<file path="config.mk">
export PLATFORM = asap7
export DESIGN_NAME = hilo_muldiv_unit
export DESIGN_NICKNAME = d
export VERILOG_FILES = /design/src/rtl/hilo_muldiv_unit.sv
export SDC_FILE = /design/constraint.sdc
export NUM_CORES = 1
export LEC_CHECK = 0
export BUFFER_PORTS_ARGS = -buffer_cell BUFx2_ASAP7_75t_R
export CAP_MARGIN = 20
export CORE_MARGIN = 1.2
export CORE_UTILIZATION = 44
export CORNER = WC
export DETAILED_ROUTE_END_ITERATION = 7
export PLACE_DENSITY = 0.69
export SYNTH_ARGS = -nofsm -noshare
export SYNTH_HDL_FRONTEND = slang
export SYNTH_SLANG_ARGS = --single-unit
</file>
<file path="constraint.sdc">
# times in ps, capacitances in fF
create_clock -name clk -period 995 [get_ports clk]
set_input_delay 99.5 -clock clk [delete_from_list [all_inputs] [get_ports clk]]
set_output_delay 99.5 -clock clk [all_outputs]
set_load 10 [all_outputs]
</file>
<file path="src/rtl/hilo_muldiv_unit.sv">
// HI/LO owner for the MIPS pipeline: 32-step shift-add multiply and restoring divide,
// plus MTHI/MTLO writes from Writeback. Results land in hi/lo 33 edges after start.
module hilo_muldiv_unit #(
    parameter int WIDTH = 32,
    parameter int CNT_W = 6
) (
    input  logic             clk,
    input  logic             reset_n,
    input  logic             start,
    input  logic [1:0]       op,
    input  logic [WIDTH-1:0] srcA,
    input  logic [WIDTH-1:0] srcB,
    input  logic             mthi,
    input  logic             mtlo,
    input  logic [WIDTH-1:0] wdata,
    output logic [WIDTH-1:0] hi,
    output logic [WIDTH-1:0] lo,
    output logic             busy,
    output logic             done,
    output logic             divZero,
    output logic [1:0]       dbg_state_o
);

    // Handshake: start is taken on a rising edge where start=1 and busy=0; operands are
    // captured then and never re-sampled. done pulses for one cycle when hi/lo update.
    typedef enum logic [1:0] {S_IDLE = 2'd0, S_RUN = 2'd1, S_FIX = 2'd2} state_t;

    state_t             state_q, state_d;
    logic [CNT_W-1:0]   cnt_q;
    logic               is_div_q;
    logic               neg_res_q;
    logic               neg_rem_q;
    logic               zero_q;
    logic [WIDTH-1:0]   mcand_q;
    logic [WIDTH-1:0]   acc_q;
    logic [WIDTH-1:0]   mq_q;
    logic [WIDTH-1:0]   hi_q, lo_q;
    logic               done_q;
    logic               div_zero_q;

    logic               op_signed;
    logic [WIDTH-1:0]   abs_a, abs_b;
    logic [WIDTH:0]     mul_sum;
    logic [WIDTH:0]     div_shift;
    logic [WIDTH:0]     div_trial;
    logic               div_ok;
    logic [2*WIDTH-1:0] prod, prod_fix;
    logic [WIDTH-1:0]   quo_fix, rem_fix;

    assign op_signed = ~op[0];
    assign abs_a     = (op_signed && srcA[WIDTH-1]) ? -srcA : srcA;
    assign abs_b     = (op_signed && srcB[WIDTH-1]) ? -srcB : srcB;

    // acc holds the product high half (multiply) or the partial remainder (divide);
    // mq holds the multiplier / dividend and fills with product low bits / quotient bits.
    assign mul_sum   = {1'b0, acc_q} + (mq_q[0] ? {1'b0, mcand_q} : '0);
    assign div_shift = {acc_q, mq_q[WIDTH-1]};
    assign div_trial = div_shift - {1'b0, mcand_q};
    assign div_ok    = ~div_trial[WIDTH];

    assign prod      = {acc_q, mq_q};
    assign prod_fix  = neg_res_q ? -prod : prod;
    assign quo_fix   = neg_res_q ? -mq_q : mq_q;
    assign rem_fix   = neg_rem_q ? -acc_q : acc_q;

    always_comb begin
        state_d = state_q;
        case (state_q)
            S_IDLE:  if (start) state_d = S_RUN;
            S_RUN:   if (cnt_q == CNT_W'(WIDTH - 1)) state_d = S_FIX;
            S_FIX:   state_d = S_IDLE;
            default: state_d = S_IDLE;
        endcase
    end

    always_ff @(posedge clk or negedge reset_n) begin
        if (!reset_n) begin
            state_q    <= S_IDLE;
            cnt_q      <= '0;
            is_div_q   <= 1'b0;
            neg_res_q  <= 1'b0;
            neg_rem_q  <= 1'b0;
            zero_q     <= 1'b0;
            mcand_q    <= '0;
            acc_q      <= '0;
            mq_q       <= '0;
            hi_q       <= '0;
            lo_q       <= '0;
            done_q     <= 1'b0;
            div_zero_q <= 1'b0;
        end else begin
            state_q <= state_d;
            done_q  <= 1'b0;
            case (state_q)
                S_IDLE: begin
                    if (mthi) hi_q <= wdata;
                    if (mtlo) lo_q <= wdata;
                    if (start) begin
                        is_div_q   <= op[1];
                        neg_res_q  <= op_signed && (srcA[WIDTH-1] ^ srcB[WIDTH-1]);
                        neg_rem_q  <= op_signed && srcA[WIDTH-1];
                        zero_q     <= (srcB == '0);
                        mcand_q    <= op[1] ? abs_b : abs_a;
                        mq_q       <= op[1] ? abs_a : abs_b;
                        acc_q      <= '0;
                        cnt_q      <= '0;
                        div_zero_q <= 1'b0;
                    end
                end
                S_RUN: begin
                    cnt_q <= cnt_q + CNT_W'(1);
                    if (is_div_q) begin
                        acc_q <= div_ok ? div_trial[WIDTH-1:0] : div_shift[WIDTH-1:0];
                        mq_q  <= {mq_q[WIDTH-2:0], div_ok};
                    end else begin
                        {acc_q, mq_q} <= {mul_sum, mq_q[WIDTH-1:1]};
                    end
                end
                S_FIX: begin
                    done_q <= 1'b1;
                    cnt_q  <= '0;
                    if (!is_div_q) begin
                        {hi_q, lo_q} <= prod_fix;
                    end else if (zero_q) begin
                        div_zero_q <= 1'b1;
                    end else begin
                        hi_q <= rem_fix;
                        lo_q <= quo_fix;
                    end
                end
                default: ;
            endcase
        end
    end

    assign hi          = hi_q;
    assign lo          = lo_q;
    assign busy        = (state_q != S_IDLE);
    assign done        = done_q;
    assign divZero     = div_zero_q;
    assign dbg_state_o = state_q;

endmodule

</file>
==> results of run 1 <==
==> layout by cell type (no fill, tap or decap), drive strengths merged, types with 78 or more instances in the layout <==
cell type / instances
AO21: 193
XNOR2: 229
TIEHI: 174
OA211: 140
INV: 192
AND3: 89
AOI21: 78
AND2: 137
OR3: 92
NAND2: 148
OA21: 133
DFFASRHQN: 174
BUF: 236
==> power by group through the flow <==
| stage | clock (W) | sequential [W] | combinational [W] |
|---|---|---|---|
| 6_report | 0.000189 | 0.000444 | 0.00167 |
| 4_1_cts | 0.000190 | 0.000439 | 0.00166 |
| 2_1_floorplan | 0 | 0.000354 | 0.00152 |
| 5_1_grt | 0.000196 | 0.000450 | 0.00172 |
| 3_5_place_dp | 0 | 0.000443 | 0.00165 |
| 3_3_place_gp | 0 | 0.000440 | 0.00164 |
==> worst max-delay path: cells and delay by family, from the launching register on <==
| family | cells | cell delay (ps) |
|---|---|---|
| flip-flops | 1 | 151 |
| AO/OA/AOI/OAI | 4 | 204 |
| buffers and inverters | 2 | 193 |
| AND/OR/NAND/NOR | 3 | 180 |
| XOR/XNOR | 1 | 46 |
==> cell type report <==
type | count | area [µm²] | share of cell area (%)
repair buffers | 218 | 16.4 | 5.37
inverters | 186 | 8.18 | 2.68
flip-flops and latches | 174 | 66.0 | 21.6
clock buffers | 18 | 5.51 | 1.81
clock inverters | 14 | 3.41 | 1.12
tie cells | 174 | 7.61 | 2.49
multi-input cells | 1717 | 191 | 62.7
well taps | 231 | 6.74 | 2.21
==> how the worst max path moves through the flow <==
stage                from   endpoint  slack [ps]  depth (start not counted)
2_1_floorplan     mq_q[0]  acc_q[29]          12                         18
3_3_place_gp   mcand_q[0]  acc_q[18]         173                         12
3_5_place_dp   mcand_q[0]  acc_q[22]         168                         12
4_1_cts         acc_q[10]  acc_q[22]         165                         10
5_1_grt           mq_q[0]  acc_q[29]         122                         12
6_report          mq_q[0]  acc_q[29]         113                         10
==> kinds of logic after synthesis <==
group           after synthesis  synth area share (%)
simple gates                716                  23.4
other cells                   1                0.0157
flops                       174                  23.7
fa+ha+maj                    41                  1.98
xor+xnor                    260                  15.0
compound gates              700                  28.3
buf+inv                     362                  7.59
==> sequential cells by signal (all words and copies together) (netlist names) <==
signal / cells
cnt_q: 6
divZero: 1
dbg_state_o: 2
is_div_q: 1
zero_q: 1
mq_q: 32
acc_q: 32
hi: 32
neg_rem_q: 1
mcand_q: 32
lo: 32
done: 1
neg_res_q: 1
==> metal layers <==
layer,vias to the layer above,GRT usage (%),wire (µm)
M1,8223,-,-
M2,13200,30.2,2890
M3,1930,24.5,3890
M4,149,3.04,1080
M5,0,2.38,160
M6,0,0,0
M7,-,0,0
==> per-stage QoR <==
stage               util, %  area [µm²]
floorplan                 -         286
global placement       47.5         296
detailed placement     47.5         296
CTS                    48.9         305
global route           48.9         305
finish                 48.9         305
==> flow_results.org, run 1 <==
** Timing
- Relative slew margins :: under 10%
- Setup violations remaining at the end of the flow were counted as 0.
- At the pin with the least slew margin, the transition time is roughly 290 ps.
- Total negative slack :: 0 ps
- The number of hold-slack violations in the final timing report came to 0.
- Derived from the worst setup path, the maximum achievable clock frequency is 1.13 GHz.
- The worst path meets setup with between 100 and 150 ps of slack.
- Final hold analysis gives a worst-case slack of approximately 21 ps.
- The worst path in the final design needs a cycle of about 900 ps, including I/O delays and setup.
- Setup repair after global routing left no endpoint under its margin.
- Post-route fraction of the period consumed by the critical path :: 88.7%
- Layout Skew :: ~13 ps
- Final max-slew violation count :: 0

** Floorplanning
- The initial utilization of the core area, before any placement, comes to between 40 and 50%.
- Floorplan die width :: 27.6 µm
- Die Y-Extent :: roughly 28 µm
- Cell Rows :: 92
- The core region is roughly 620 µm².
- The die covers roughly 760 µm².
- I/O pin count :: about 170

** CTS
- The clock passes through at most 2 buffers.
- The number of gates resized after CTS was 0.
- The clock drives roughly 170 sinks.
- The tree is rooted in a BUFx8.
- Setup Buffers After CTS :: 0
- # H-tree levels :: 4
- Clk Latency, worst-skew pair :: around 120 ps
- TritonCTS Buffers :: 17
- TritonCTS built the clock tree.
- Hold-fix buffers at CTS :: 1
- Clock-pin slew on the worst setup and hold paths :: approximately 23 ps

** Final layout
- Number of nets in the finished design :: approximately 2600
- Relative to the synthesized area, the layout overhead comes to 9.57%.
- Cells with a size suffix above 1 make up between 40% and 50% of the layout.
- Non-filler instance count after layout :: between 2000 and 3000
- Count of antenna diodes in the layout :: 0
- Number of fillers in the final layout :: between 3000 and 4000

** Synthesis
- Sequential-to-total area share from yosys stat :: a little under a quarter
- After synthesis, the mean cell area works out to about 0.12 µm².
- Async SR Flop Fraction :: between 90% and 100%
- The synthesized design devotes to its leading area cell type between 20% and 30% of total area.
- In the synthesized netlist the dominant register cell turns out to be DFFASRHQNx1.
- Number of warnings printed during yosys synthesis :: 1
- By area the synthesized netlist is led by DFFASRHQNx1 24%, XNOR2x2 13%, AO21x1 6.1%.
- Flop and latch count out of synthesis :: roughly 170
- Summed instance area of the synthesized netlist :: between 200 and 300 µm²
- Library cell occupying the most area in the post-synthesis netlist :: DFFASRHQNx1
- Cells after synthesis :: between 2000 and 2500
- Counting instances in the post-synthesis netlist gives the leading cell types as 229 x XNOR2x2, 193 x AO21x1, 186 x INVx1.
- The synthesized netlist contains between 40 and 50 unique library cells.
- In the post-synthesis netlist, the cell with the most instances is XNOR2x2.

** Routing
- The first TritonRoute pass finished after 4 iterations.
- Once detail routing completed, the nets flagged for antenna violations numbered 0.
- DRC violation count after routing :: 0
- Number of DRC markers after the initial detailed-route iteration :: 656
- Dividing the detail-routed via count by the number of cells gives approximately 8.6.
- Summing over every cut layer, the via total after detailed routing is 23500.
- Dividing the detail-routed wire length by the instance count gives a little under 3 µm.
- After detailed routing, the total wire length is ~8000 µm.

** Setup path
- CP cell instances :: BUFx6f -> BUFx5 -> OR5x1 -> AND3x1 -> OR4x1 -> OA211x2 -> AO21x1 -> OA211x2 -> XNOR2x2 -> AO221x1
- Library cell contributing the largest single delay on the critical path :: DFFASRHQNx1
- Counting cells, the worst reg-to-reg path comes to 10.
- For flop-to-flop paths, the worst setup slack is ~110 ps.
- The setup path with the least slack is of type reg -> reg.
- The startpoint identified for the worst register-to-register timing path is mq_q[0].
- Highest cell delay on the worst timing path :: between 150 and 200 ps
- Worst Setup Start Kind :: flip-flop
- STA puts the critical path data arrival time at ~970 ps.
- STA classifies the critical path endpoint as a flip-flop.
- Along the worst path, the maximum fanout reaches 74.
- Worst reg2reg path endpoint :: acc_q[29]
- For the worst setup path, the data required time is 1081 ps.
- Cell occurring most often along the worst timing path :: OA211x2

** Global route
- In the global route stage, overall resource usage came out at 12.3%.
- Summed over all layers, the global routing overflow is 0.
- Entering global routing, the biggest net connects 94 pins.
- The number of global-route vias before repair came to about 20000.
- The first global-routing pass estimated between 10000 and 15000 µm of wire.

** Placed design
- In this run, placement finished with an instance count of about 2700.
- During placement, the flow inserted port buffers numbering 171.
- Detailed placement finished with a half-perimeter wire length of ~6300 µm.
- Final estimated routing congestion in global placement :: between 0.6 and 0.7
- At the placement stage, the worst setup path has a slack of between 150 and 200 ps.

** Pwr
- In this run, the clock network consumes 8.2% of the power.
- The share of total power dissipated in sequential elements is around a fifth.
- Design Power :: around 0.0023 W
- Gate power share :: 72.5%
- Leakage component of the power :: between 3000 and 4000 nW
- Largest vdd supply drop :: ~2600 µV
- PwrDens :: ~7500 nW/µm²
- Net switching fraction of the power :: 45.4%
- Power Internal :: 0.00125 W
- The analysis attributes to net switching a power of roughly 0.0010 W.

** Worst hold path
- The tightest min-delay check is of the in -> async type.

** Run
- Max-cap violations :: 0

** Outcome
- The run finished with clean final reports.
No activity file was read; power rests on OpenSTA's default activity.
==> run 2, diff against run 1 <==
--- a/config.mk
+++ b/config.mk
@@ -7,11 +7,12 @@
 export LEC_CHECK = 0
 export BUFFER_PORTS_ARGS = -buffer_cell BUFx2_ASAP7_75t_R
 export CAP_MARGIN = 20
+export CORE_ASPECT_RATIO = 0.6
 export CORE_MARGIN = 1.2
-export CORE_UTILIZATION = 44
+export CORE_UTILIZATION = 50
 export CORNER = WC
 export DETAILED_ROUTE_END_ITERATION = 7
-export PLACE_DENSITY = 0.69
+export PLACE_DENSITY = 0.76
 export SYNTH_ARGS = -nofsm -noshare
 export SYNTH_HDL_FRONTEND = slang
 export SYNTH_SLANG_ARGS = --single-unit
==> flow_results.org, run 2 (synthesis results as in run 1) <==
** CTS
- TritonCTS built the clock tree.
- Number of sinks on the clock net :: approximately 170
- After clock tree synthesis, the clock-pin slew on the worst setup and hold paths is about 23 ps.
- The root buffer cell chosen for the clock tree is BUFx8.
- Clk Latency, worst-skew pair :: ~120 ps
- Number of gates resized after cts :: 0
- No sink is reached through more buffers than the 2 on the longest clock path.
- The clock tree synthesis step divided the H-tree into 4 levels.
- Clock tree synthesis inserted a total of 17 buffers.

** Final layout
- Of the cells placed in the final design, the portion with a size suffix greater than 1 is 43.4%.
- Area grow syn2layout :: 8.96%
- For this run, the post-layout net count is about 2600.
- The number of antenna diodes in the final layout is 0.
- The library cell used most frequently in the layout, excluding fill and tap cells, is XNOR2x2.
- Most frequent cells in the layout :: 229 x XNOR2x2, 214 x BUFx2, 193 x AO21x1
- Cells fill between 50 and 60% of the core in the end.
- Non-filler instance count after layout :: roughly 2700
- Number of fillers in the final layout :: around 2800

** Setup path
- Data arrives at the worst endpoint at 973 ps.
- Walking the worst path, the cells encountered are INVx1 -> AND2x2 -> FAx1 -> MAJx2 -> OA211x2 -> OA21x2 -> OR3x1 -> AO211x2 -> XNOR2x2 -> AND3x1 -> XNOR2x2 -> AO222x2.
- Endpoint class of the critical path :: flip-flop
- In this run the worst path has a maximum fanout of 31.
- STA classifies the critical path startpoint as a flip-flop.
- The worst setup path is of the reg -> reg kind.
- Library cell contributing the largest single delay on the critical path :: XNOR2x2
- Cell occurring most often along the worst timing path :: XNOR2x2
- Broken down by cell family, the worst path's largest delay share belongs to compound AO/OA/AOI/OAI gates.
- The endpoint identified for the worst register-to-register timing path is acc_q[10].
- Startpoint of the most critical register-to-register path :: mcand_q[0]
- At the worst endpoint, the required time is around 1100 ps.
- The setup check on the worst reg-to-reg path leaves a slack of roughly 130 ps.
- Buf+Inv Stages, Crit Path :: 1
- Highest cell delay on the worst timing path :: 128 ps
- R2R cell count :: 12

** Pwr
- In this run the power density over the cells is 7680 nW/µm².
- Design Power :: roughly 0.0023 W
- Leakage component of the power :: about 3100 nW
- Largest vdd supply drop :: a little under 3000 µV

** Run
- Max-cap violations :: 0

** Timing
- The final number of max-transition violations is 0.
- Maximum clock frequency :: roughly 1.2 GHz
- Measured against its own limit, the worst slew margin works out to roughly 13%.
- Slew at the pin closest to its max-slew limit :: 277 ps
- Post-route worst hold slack :: around 15 ps
- Count of final hold-check violations :: 0
- The worst path in the final design needs a cycle of around 870 ps, including I/O delays and setup.
- After routing, the total negative slack on setup checks comes to 0 ps.
- Setup violations remaining at the end of the flow were counted as 0.
- Layout Skew :: about 13 ps
- Post-route fraction of the period consumed by the critical path :: between 80% and 90%
- RSZ-0062 raised after global routing :: false

** Floorplanning
- Core region area :: ~550 µm²
- Pin placement for this block handled between 150 and 200 I/O pins.
- Cell Rows :: between 60 and 70
- Initial Util :: between 50% and 60%
- Total Die Area :: between 600 and 700 µm²
- The floorplan step set the die height to ~21 µm.
- Floorplan die width :: 32.9 µm

** Routing
- Vias :: roughly 24000
- After detailed routing, the average wire length per cell comes to between 3 and 4 µm.
- Via count normalized by instance count :: 8.95
- Number of iterations in the first detailed-routing pass :: 4
- For this block, the routed nets add up to roughly 8300 µm of wire.
- The first routing iteration left around 820 violations.
- In the routed design, unresolved DRC markers number 0.
- The count of nets left with antenna violations once routing finished came out at 0.

** Global route
- Via count of the first global-routing pass :: 20100
- Total global routing track utilization :: 14.1%
- Pin count of the biggest net entering global routing :: 70
- The first global-routing pass estimated around 12000 µm of wire.
- For this run the aggregate overflow at the end of global routing stands at 0.

** Placed design
- Port bufs :: 171
- Final estimated routing congestion in global placement :: 0.643
- Detailed placement ended at an HPWL of 6490 µm.
- Total placed cells including tap cells :: 2644

** Worst hold path
- The worst hold path belongs to the class in -> async.

** Outcome
- The run finished with clean final reports.
[run 2: layout make-up]
cell class	count	area, µm²	share of cell area, %
clock inverter	15	3.24	1.07
multi-input combinational	1717	191	63.1
inverter	186	8.18	2.70
tie	174	7.61	2.51
sequential	174	66.0	21.7
timing repair buffer	226	16.9	5.56
clock buffer	17	5.31	1.75
tap	168	4.90	1.61
[run 2: worst max path at each step]
| stage | startpoint | to | slack [ps] | cells after the start |
|---|---|---|---|---|
| floorplan | mq_q[0] | acc_q[29] | 12 | 18 |
| global placement | mcand_q[0] | acc_q[10] | 164 | 12 |
| detailed placement | mcand_q[0] | acc_q[10] | 155 | 12 |
| CTS | mcand_q[0] | acc_q[10] | 145 | 12 |
| global route | mcand_q[0] | acc_q[10] | 116 | 12 |
| finish | mcand_q[0] | acc_q[10] | 126 | 12 |
[run 2: repair_timing]
| item | 4_1_cts | 5_1_grt |
|---|---|---|
| hold endpoints to repair | 5 | 0 |
| setup buffers | 0 | 0 |
| hold buffers | 1 | 0 |
[run 2: routing by layer]
layer / routed length [µm] / track usage, % / vias up / share of wire [%]
M6: 11 / 0 / 0 / 0.13
M3: 3360 / 23.2 / 2446 / 41
M2: 2900 / 35.5 / 13000 / 35
M7: 0 / 0 / - / 0
M4: 1810 / 9.23 / 251 / 22
M5: 175 / 2.19 / 10 / 2.1
M1: - / - / 8239 / -
[run 2: power breakdown]
part,internal (W),switching (W)
Sequential,0.000289,0.000138
Combinational,0.000863,0.000852
Clock,0.000100,0.0000859
Total,0.00125,0.00108
[run 2: stage by stage]
step | cell area [µm²] | setup WS (ps)
2_1_floorplan | 286 | 12.5
3_3_place_gp | 295 | 164
3_5_place_dp | 295 | 155
4_1_cts | 303 | 145
5_1_grt | 303 | 116
6_report | 303 | 126
==> run 3, diff against run 2 <==
--- a/config.mk
+++ b/config.mk
@@ -13,6 +13,7 @@
 export CORNER = WC
 export DETAILED_ROUTE_END_ITERATION = 7
 export PLACE_DENSITY = 0.76
+export RECOVER_POWER = 25
 export SYNTH_ARGS = -nofsm -noshare
 export SYNTH_HDL_FRONTEND = slang
 export SYNTH_SLANG_ARGS = --single-unit
==> flow_results.org, run 3 (synthesis results as in run 1) <==
** Placed design
- Total placed cells including tap cells :: approximately 2600
- Port bufs :: 171
- Once detailed placement completed, the half-perimeter wirelength came to between 6000 and 7000 µm.
- Routability-driven placement finished with a final weighted congestion of between 0.6 and 0.7.

** Setup path
- Counting cells, the worst reg-to-reg path comes to 12.
- In this run the worst setup path begins at mcand_q[0].
- Buf+Inv Stages, Crit Path :: 1
- At the worst endpoint, the arrival time is roughly 970 ps.
- Traced cell by cell, the critical path runs through INVx1 -> AND2x2 -> FAx1 -> MAJx2 -> OA211x2 -> OA21x2 -> OR3x1 -> AO211x2 -> XNOR2x2 -> AND3x1 -> XNOR2x2 -> AO222x2.
- The kind of cell with the highest combined delay along the critical path is compound AO/OA/AOI/OAI gates.
- Library cell contributing the largest single delay on the critical path :: XNOR2x2
- Reg2reg setup slack :: ~130 ps
- Along the worst path, the maximum fanout reaches 31.
- WP data required :: between 1000 and 1500 ps
- The worst setup path is of the reg -> reg kind.
- Worst Setup Start Kind :: flip-flop
- Cell occurring most often along the worst timing path :: XNOR2x2
- Worst reg2reg path endpoint :: acc_q[10]
- Startpoint of the most critical register-to-register path :: mcand_q[0]
- Number of cells on the critical path :: 12
- The critical path ends at acc_q[10].
- Highest cell delay on the worst timing path :: about 130 ps
- Endpoint class of the critical path :: flip-flop

** Final layout
- Most frequent cells in the layout :: 229 x XNOR2x2, 217 x BUFx2, 193 x AO21x1
- Post-layout util :: a little under three fifths
- Area grow syn2layout :: 8.90%
- For this run, the number of standard cells in the final layout without fillers is 2677.
- The number of antenna diodes in the final layout is 0.
- Fraction of final layout cells with drive strength greater than 1 :: 43.4%
- Most common cell after layout, fill and taps aside :: XNOR2x2
- Number of nets in the finished design :: ~2600

** CTS
- CTS placed an instance of BUFx8 at the clock tree root.
- Maximum buffer depth of the clock tree :: 2
- Counting every sink on the clock net gives about 170.
- TritonCTS clock tree :: done
- Clk Latency, worst-skew pair :: about 120 ps
- # H-tree levels :: 4
- Clock-pin slew on the worst setup and hold paths :: 25 ps
- TritonCTS Buffers :: 17

** Pwr
- PwrDens :: just under 8000 nW/µm²
- Net switching fraction of the power :: 46.2%
- Leakage component of the power :: between 3000 and 4000 nW
- Gate power share :: around 74%
- Power Internal :: around 0.0013 W
- The clock network accounts for 8.0% of the total power.
- Sequential group share of total power :: a little under a fifth
- Across the VDD grid, the largest voltage drop is just under 3000 µV.
- For this design the total switching power over the nets is 0.00108 W.

** Routing
- Via count normalized by instance count :: between 8 and 9
- In the detailed route, the total length drawn on M4 is ~1800 µm.
- Summed over all nets, wire length on M3 after detailed routing comes to between 3000 and 4000 µm.
- Detailed routing inserted a total of about 24000 vias.
- Once detail routing completed, the nets flagged for antenna violations numbered 0.
- The first detailed-routing pass ran for 4 iterations.
- DRC violation count after routing :: 0
- The routed design has roughly 8300 µm of wire.
- The detailed router finished its first iteration with between 800 and 900 violations.
- After detailed routing, the average wire length per cell comes to slightly above 3 µm.
- The detailed router put a total of ~2900 µm of wire on M2.

** Floorplanning
- The total area inside the core boundary comes to approximately 550 µm².
- Initial Util :: approximately half
- Die Y-Extent :: between 20 and 25 µm
- Total Die Area :: approximately 700 µm²
- I/O pin count :: between 150 and 200
- The die is 32.9 µm wide.
- Cell Rows :: between 60 and 70

** Outcome
- The run finished, with violations left.
- Violated checks :: max-slew violations

** Global route
- The first global-routing pass estimated ~12000 µm of wire.
- For this run the aggregate overflow at the end of global routing stands at 0.
- Via count of the first global-routing pass :: 20100
- In the global route stage, overall resource usage came out at 14.1%.
- Entering global routing, the biggest net connects 70 pins.

** Timing
- Layout Skew :: roughly 13 ps
- For the final routed database, the setup TNS stands at 0 ps.
- The number of hold-slack violations in the final timing report is 0.
- Post-route fraction of the period consumed by the critical path :: roughly 87%
- Relative slew margins :: -57.5%
- Setup repair after global routing left no endpoint under its margin.
- Crit path time final :: around 870 ps
- At the pin with the least slew margin, the transition time is approximately 500 ps.
- Setup violations remaining at the end of the flow were counted as 0.
- Timing would allow up to roughly 1.2 GHz.
- The final number of max-transition violations is 140.

** Worst hold path
- The min-delay analysis places its worst path in the category in -> reg.

** Run
- Across the run, the number of max-cap violations was 0.
run 3: changes by cell type in the layout (fill, tap and decap cells not counted):
cell	previous run	this run
BUFx8	2	1
BUFx2	214	217
BUFx3	7	6
BUFx5	3	2
run 3: routing by layer:
layer,up-vias,share of wire (%),global-route usage (%)
M6,0,0.23,0
M4,256,22,9.23
M7,-,0,0
M3,2442,41,23.2
M2,13000,35,35.5
M1,8239,-,-
M5,12,2.0,2.19
run 3: tightest hold or removal path: stages:
cell and delay [ps]:
BUFx2 27, OR4x1 28, OAI21x1 11
run 3: how the worst min path moves through the flow:
stage / from / endpoint / depth (start not counted)
floorplan: reset_n / acc_q[0] / 0
detailed placement: zero_q / zero_q / 1
global route: srcB[30] / zero_q / 3
global placement: zero_q / zero_q / 1
CTS: srcB[30] / zero_q / 3
finish: srcB[30] / zero_q / 3
run 3: timing repair:
| action | 4_1_cts | 5_1_grt |
|---|---|---|
| hold buffers | 1 | 0 |
| endpoints found under the setup margin | 0 | 0 |
| endpoints found under the hold margin | 5 | 0 |
| gates resized for setup | 0 | 0 |
| setup buffers | 0 | 0 |
run 3: layout make-up:
type | instances | area, µm²
Clock buffer | 17 | 5.31
Clock inverter | 15 | 3.24
Fill cell | 2796 | 247
Inverter | 186 | 8.18
Multi-Input combinational cell | 1717 | 191
Sequential cell | 174 | 66.0
Tap cell | 168 | 4.90
Tie cell | 174 | 7.61
Timing Repair Buffer | 226 | 16.7
run 3: power by group through the flow:
stage               combinational, W  sequential (W)  clock, W
floorplan                    0.00152        0.000354         0
global placement             0.00167        0.000422         0
detailed placement           0.00168        0.000425         0
CTS                          0.00169        0.000422  0.000186
global route                 0.00176        0.000433  0.000192
finish                       0.00172        0.000427  0.000187
run 3: stage by stage:
step	hold slack (ps)	setup slack, ps	instance area (µm²)	power [W]
after floorplan	71.3	12.5	286	0.00187
after global placement	82.5	164	295	0.00209
after detailed placement	83.4	155	295	0.00211
after CTS	16.9	145	303	0.00230
after global routing	18.7	116	303	0.00239
final	20.4	126	303	0.00233
